<file path="src/rtl/fifo_uart_tx.sv">
// Serial transmitter that pops words from a show-ahead FIFO and frames them.
// Define FIFO_UART_TX_PARITY_EN to add an even-parity bit before the stop bit.
module fifo_uart_tx #(
    parameter int DATA_WIDTH   = 8,
    parameter int CLKS_PER_BIT = 868
) (
    input  logic                  clk_i,
    input  logic                  rst_i,
    input  logic                  empty_i,
    input  logic [DATA_WIDTH-1:0] r_data_i,
    output logic                  rd_o,
    output logic                  tx_o,
    output logic                  busy_o,
    output logic                  done_o
);

    localparam int CNT_W = $clog2(CLKS_PER_BIT);
    localparam int IDX_W = (DATA_WIDTH > 1) ? $clog2(DATA_WIDTH) : 1;
    localparam logic [CNT_W-1:0] CNT_MAX  = CNT_W'(CLKS_PER_BIT - 1);
    localparam logic [IDX_W-1:0] IDX_LAST = IDX_W'(DATA_WIDTH - 1);

`ifdef FIFO_UART_TX_PARITY_EN
    typedef enum logic [2:0] {IDLE, START, DATA, PARITY, STOP} state_t;
`else
    typedef enum logic [2:0] {IDLE, START, DATA, STOP} state_t;
`endif

    state_t                state;
    state_t                state_n;
    logic [CNT_W-1:0]      cnt;
    logic [CNT_W-1:0]      cnt_n;
    logic [IDX_W-1:0]      idx;
    logic [IDX_W-1:0]      idx_n;
    logic [DATA_WIDTH-1:0] sh;
    logic [DATA_WIDTH-1:0] sh_n;
    logic                  load;
    logic                  bit_end;
    logic                  tx_n;
    logic                  busy_n;
    logic                  rd_n;
    logic                  done_n;
`ifdef FIFO_UART_TX_PARITY_EN
    logic                  par;
`endif

    assign bit_end = (cnt == '0);

    // State, datapath and registered outputs
    always_ff @(posedge clk_i or posedge rst_i) begin
        if (rst_i) begin
            state  <= IDLE;
            cnt    <= '0;
            idx    <= '0;
            sh     <= '0;
            tx_o   <= 1'b1;
            rd_o   <= 1'b0;
            busy_o <= 1'b0;
            done_o <= 1'b0;
`ifdef FIFO_UART_TX_PARITY_EN
            par    <= 1'b0;
`endif
        end else begin
            state  <= state_n;
            cnt    <= cnt_n;
            idx    <= idx_n;
            sh     <= sh_n;
            tx_o   <= tx_n;
            rd_o   <= rd_n;
            busy_o <= busy_n;
            done_o <= done_n;
`ifdef FIFO_UART_TX_PARITY_EN
            if (load) begin
                par <= ^r_data_i;
            end
`endif
        end
    end

    // Next state, bit timer, bit index and shift register
    always_comb begin
        state_n = state;
        idx_n   = idx;
        sh_n    = sh;
        load    = 1'b0;
        unique case (state)
            IDLE: begin
                if (!empty_i) begin
                    load    = 1'b1;
                    state_n = START;
                end
            end
            START: begin
                if (bit_end) begin
                    state_n = DATA;
                end
            end
            DATA: begin
                if (bit_end) begin
                    if (idx == IDX_LAST) begin
                        idx_n   = '0;
`ifdef FIFO_UART_TX_PARITY_EN
                        state_n = PARITY;
`else
                        state_n = STOP;
`endif
                    end else begin
                        idx_n = idx + 1'b1;
                        sh_n  = sh >> 1;
                    end
                end
            end
`ifdef FIFO_UART_TX_PARITY_EN
            PARITY: begin
                if (bit_end) begin
                    state_n = STOP;
                end
            end
`endif
            STOP: begin
                if (bit_end) begin
                    if (!empty_i) begin
                        load    = 1'b1;
                        state_n = START;
                    end else begin
                        state_n = IDLE;
                    end
                end
            end
            default: state_n = IDLE;
        endcase
        if (load) begin
            sh_n  = r_data_i;
            idx_n = '0;
        end
        // Timer rests at zero while idle and reloads on each bit boundary
        if (state_n == IDLE) begin
            cnt_n = '0;
        end else if (load || bit_end) begin
            cnt_n = CNT_MAX;
        end else begin
            cnt_n = cnt - 1'b1;
        end
    end

    // Next output values, looked up from the upcoming state
    always_comb begin
        tx_n   = 1'b1;
        busy_n = (state_n != IDLE);
        rd_n   = load;
        done_n = (state == STOP) && bit_end;
        unique case (state_n)
            START:   tx_n = 1'b0;
            DATA:    tx_n = sh_n[0];
`ifdef FIFO_UART_TX_PARITY_EN
            PARITY:  tx_n = par;
`endif
            default: tx_n = 1'b1;
        endcase
    end

endmodule

</file>
<file path="config.mk">
export PLATFORM = asap7
export DESIGN_NAME = fifo_uart_tx
export DESIGN_NICKNAME = d
export VERILOG_FILES = /design/src/rtl/fifo_uart_tx.sv
export SDC_FILE = /design/constraint.sdc
export NUM_CORES = 1
export LEC_CHECK = 0
export ABC_AREA = 1
export ABC_CLOCK_PERIOD_IN_PS = 530
export CAP_MARGIN = 20
export CORE_UTILIZATION = 56
export CORNER = BC
export DETAILED_ROUTE_END_ITERATION = 6
export DONT_BUFFER_PORTS = 1
export GPL_TIMING_DRIVEN = 1
export HOLD_SLACK_MARGIN = 2.0
export PLACE_DENSITY = 0.73
export REMOVE_ABC_BUFFERS = 1
export SLEW_MARGIN = 40
export SYNTH_ARGS = -nofsm -noshare
export SYNTH_HDL_FRONTEND = slang
export SYNTH_SLANG_ARGS = --single-unit
</file>
<file path="constraint.sdc">
# times in ps, capacitances in fF
create_clock -name clk_i -period 530 [get_ports clk_i]
set_clock_uncertainty 5 [all_clocks]
set_input_delay 26.5 -clock clk_i [delete_from_list [all_inputs] [get_ports clk_i]]
set_output_delay 26.5 -clock clk_i [all_outputs]
set_load 0.5 [all_outputs]
</file>
Word level (Yosys, flattened, before mapping)
Index checks and enable logic that the tools add are counted.
{ "totals": {"mem_bits_rw": 0, "n_memories": 0, "latch_bits": 0, "romBits": 0, "elab_cells": 49, "reg_bits": 28} }
{ "classes": {"multipliers": 0, "n_shift": 0, "n_lt_le_gt_ge": 0, "eq_ne": 7, "reduce_logical": 10, "addsub": 2, "muxes": 21, "bitwise": 0, "div": 0} }
{ "op_table": {"columns": ["op", "count"], "rows": [
  ["$mux 8", 4],
  ["$mux 3", 9],
  ["$mux 10", 2],
  ["$pmux 3 s4", 1],
  ["$logic_not 10->1", 1],
  ["$sub 10x1->10 const B", 1],
  ["$eq 3x2->1 const B", 3],
  ["$eq 3x1->1 const B", 2],
  ["$logic_not 3->1", 2],
  ["$pmux 1 s2", 2],
  ["$reduce_bool 2->1", 2],
  ["$add 3x1->3 const B", 1],
  ["$eq 3x3->1 const B", 1],
  ["$mux 1", 3],
  ["$reduce_and 3->1", 1],
  ["$reduce_bool 3->1", 1],
  ["$ne 2x2->1 const B", 1],
  ["$reduce_and 2->1", 1],
  ["$logic_and 1x1->1", 1],
  ["$logic_or 1x1->1", 1]
]} }

Logic depth before layout (Yosys ltp)
{ "logic_depth": {"depth_word": 6, "ltp_mapped": 10} }

Least setup slack after synthesis
Ideal clock, no wire load.
{ "synth_path": {"path_kind": "register to register", "startpoint": "reg cnt[0]", "endpoint": "reg sh[7]", "t_required_ps": 510.3, "setup_slack_ps": 302.0, "stages_incl_launch_ff": 9, "setup_ps": 14.7, "arrival_ps": 208.2, "cell_sequence": "DFFASRHQNx1 -> NAND2x2 -> NOR2x2 -> NAND3x1 -> NOR2x1 -> AO21x1 -> BUFx3 -> NOR2x1 -> AO21x1"} }
{ "synth_via": {"elab_chain_cells": 5, "word_cells_on_any_way": 8, "classes_between": "eq/ne: 1; mux: 3; reduce/logical: 4"} }
{ "synth_rtl": {"columns": ["element", "line_no", "rtl"], "rows": [
  ["from (decl)", "30", "logic [CNT_W-1:0] cnt;"],
  ["from (signal assigned)", "64", "cnt <= cnt_n;"],
  ["$logic_not 10->1 *", "46", "assign bit_end = (cnt == '0);"],
  ["$mux 1", "120", "if (bit_end) begin"],
  ["$pmux 1 s2", "85", "unique case (state)"],
  ["$ne 2x2->1 (no source line) or $reduce_bool 2->1 (tied branches)", null, null],
  ["$reduce_and 3->1 (no source line)", null, null],
  ["to (signal assigned)", "66", "sh <= sh_n;"],
  ["to (decl)", "34", "logic [DATA_WIDTH-1:0] sh;"]
]} }
Every way passes the cells marked *; elsewhere a longest branch is shown, timed or not.
A chain may end at the register's enable or synchronous reset.

Worst setup path after layout
Same ends and word-level chain as after synthesis.

==> metrics <==
fraction of the yosys area taken by sequential cells 46.4%; overall overflow remaining after global route 0; endpoint required time on the critical path about 560 ps; final routed wire length divided by cell count between 1 and 1.5 microns; clock latency at the later pin of the worst-skew pair around 39 ps; Yosys cell types 25; slew margin rel. a little under half; synthesized area divided by synthesized cell count about 0.15 sq um; wire length on M4 26 microns; cell with the largest stage delay on the worst path DFFASRHQNx1; number of buffers and inverters on the critical path 1; Die Y-Extent between 8 and 9 microns; number of cells traversed by the worst hold path 3; leading cell type in the layout, fill and taps excluded INVx1; last weighted congestion value of the routability-driven placer about 0.48; Std-Cell Core Area around 37 sq um; area of the die between 60 and 70 sq um; WL M3 between 150 and 200 microns; final setup fails 0; startpoint of the worst hold path r_data_i[7]; DIE WIDTH just over 8 microns; Max-cap violations 0; Post-route DRC 0; synthesis-stage register bit count 27; Max rail drop VDD ~1400 uV; setup slack on the worst flop-to-flop path 264 ps; maximum fanout along the worst path 7; number of global-route vias before repair around 1.4k; sequence of cells on the critical path NAND2x2, NOR2x2, NAND3x1, NOR2x1, AO21x1, NOR2x1, AO21x1, BUFx2; class of the worst hold path in -> reg; startpoint of the worst-slack reg-to-reg timing path cnt[0]$_DFF_PP0_; maximum number of pins on one net before global-route repair 28; layout overhead on the synthesized area 19.2%; fin nets 213; clock tree from TritonCTS done; number of vias after detailed routing approximately 1.4k; critical path's largest stage delay 58 ps; starting utilization of the core area about 60%; Final TNS setup 0 ps; violation count after the first detailed-route iteration about 40; yosys synthesis warning count 1; Post-Synthesis Cell Area ~22 sq um; via density per instance 5.69; synth top area cells DFFASRHQNx1 46%, INVx1 5.7%, OAI21x1 5.3%, NAND2x1 5.2%, NOR2x1 4.4%; endpoint type of the worst setup path flop; number of top-level design ports 15; Hold Crit Endpoint sh[7]$_DFFE_PP0P_; category of cells accounting for the largest share of critical-path delay simple AND/OR/NAND/NOR gates; detailed-routing wirelength on M2 between 100 and 150 microns; PD cells 3640 nW/um^2; count of buffers added by post-CTS timing repair for setup 0; Final HPWL DP between 200 and 300 microns; remaining number of nets flagged by the antenna check after routing 0; Worst setup SP type flop; fraction of the cycle the final worst path needs 50.1%; DRT Wirelength 350 microns; share of Yosys cell area claimed by the top area cell type 46.4%; number of clock sinks 27; setup repair after global routing missed its margin false; Inserted Diodes 0; pre-CTS worst setup slack roughly 280 ps; quantity of gates resized following cts 0; Max Transition Viols Final 0; top library cells by usage in the layout, fill and taps aside 29 x INVx1, 27 x DFFASRHQNx1, 27 x TIEHIx1; number of hold-slack violations in the final timing report 0; worst setup margin roughly 260 ps; timing startpoint of the critical path cnt[0]$_DFF_PP0_; number of buffers between clock root and the deepest sink 2; total power between 90 and 100 uW; cell count of the worst reg-to-reg path 8; max frequency roughly 3.8 GHz; WP data arrival 291 ps; H-Tree Depth 1; terminus of the critical flop-to-flop path sh[7]$_DFFE_PP0P_; result of the run finished clean; Worst Tran Pin Value 167 ps; number of rows in the core area 22; Setup Crit Path Kind reg -> reg; area leader, netlist DFFASRHQNx1; count of port buffers added during placement 0; P_leak between 0.015 and 0.02 uW; post-layout min period 266 ps; fraction of final layout cells with drive strength greater than 1 about 29%; number of search-and-repair iterations in the first detailed-routing pass 2; cell count after synthesis 150; CTS root buf BUFx2; global-route wire length before repair between 500 and 600 microns; clock-pin slew on the worst setup and hold paths roughly 35 ps; total global-route track usage under 10%; number of clock buffers inserted by TritonCTS 3
logic make-up (layout without fill, tap and decap cells):
| kind of cell | count (synthesis) | in the layout | share of synthesized area (%) |
|---|---|---|---|
| buffers and inverters | 32 | 57 | 7.20 |
| DFF | 27 | 27 | 46.4 |
| AOI/OAI and AO/OA | 37 | 37 | 19.0 |
| and+or+nand+nor | 46 | 46 | 22.1 |
| other | 1 | 27 | 0.198 |
| xor gates and xnor gates | 7 | 7 | 5.09 |
tightest hold or removal path, cell delays in order:
cell and delay (ps):
BUFx2 10, AO21x1 14, BUFx2 13
cell usage after synthesis, drive strengths merged:
cell type	n
AOI22	6
AOI211	1
AND3	2
OR4	2
BUF	1
AND2	6
AOI21	4
AO21	8
NOR2	16
OAI21	10
XNOR2	2
NAND3	1
INV	31
NAND2	17
NOR3	1
OA21	8
DFFASRHQN	27
XOR2	5
OR3	1
TIEHI	1
through the flow:
| stage | hold WS (ps) | std cells | utilization (%) | instance area [sq um] |
|---|---|---|---|---|
| final | 3.78 | 245 | 71.3 | 26.3 |
| after global placement | 21.9 | 219 | 66.2 | 24.4 |
| after global routing | 2.46 | 245 | 71.3 | 26.3 |
| after floorplan | 21.5 | 175 | - | 23.1 |
| after detailed placement | 22.1 | 219 | 66.2 | 24.4 |
| after CTS | 2.18 | 244 | 71.1 | 26.2 |
area by class of cell:
| class | count | area (sq um) |
|---|---|---|
| clock buffers | 3 | 0.219 |
| clock inverters | 1 | 0.0875 |
| fillers | 183 | 10.6 |
| inverters | 31 | 1.50 |
| multi-input cells | 90 | 10.2 |
| flip-flops and latches | 27 | 10.2 |
| well taps | 44 | 1.28 |
| tie cells | 27 | 1.18 |
| repair buffers | 22 | 1.60 |
per-layer routing:
metal | part of all wire [%] | track usage (%)
M7 | 0 | 0
M2 | 34 | 14.3
M4 | 7.4 | 1.78
M3 | 54 | 14.2
M5 | 3.7 | 2.51
M6 | 0 | 0
power breakdown:
group	total [uW]	switching [uW]	internal (uW)
logic	5.44	4.10	1.33
clock network	33.8	24.7	9.18
registers	56.4	0	56.4
total	95.7	28.7	66.9
sequential cells by signal, indices dropped and copies added, names as in the netlist:
register and cells:
busy_o 1, sh 8, tx_o 1, cnt 10, state 2, done_o 1, rd_o 1, idx 3
worst max path at each step:
stage,endpoint,slack [ps],cells past startpoint
finish,sh[7]$_DFFE_PP0P_,264,8
global route,sh[7]$_DFFE_PP0P_,255,8
CTS,sh[7]$_DFFE_PP0P_,267,8
detailed placement,sh[7]$_DFFE_PP0P_,283,7
global placement,sh[7]$_DFFE_PP0P_,284,7
floorplan,sh[7]$_DFFE_PP0P_,300,7
repair_timing:
item,CTS,global route
hold endpoints to repair,10,1
hold buffers,21,1
setup endpoints to repair,0,0
Note: power is estimated with default switching activity, not from simulation.
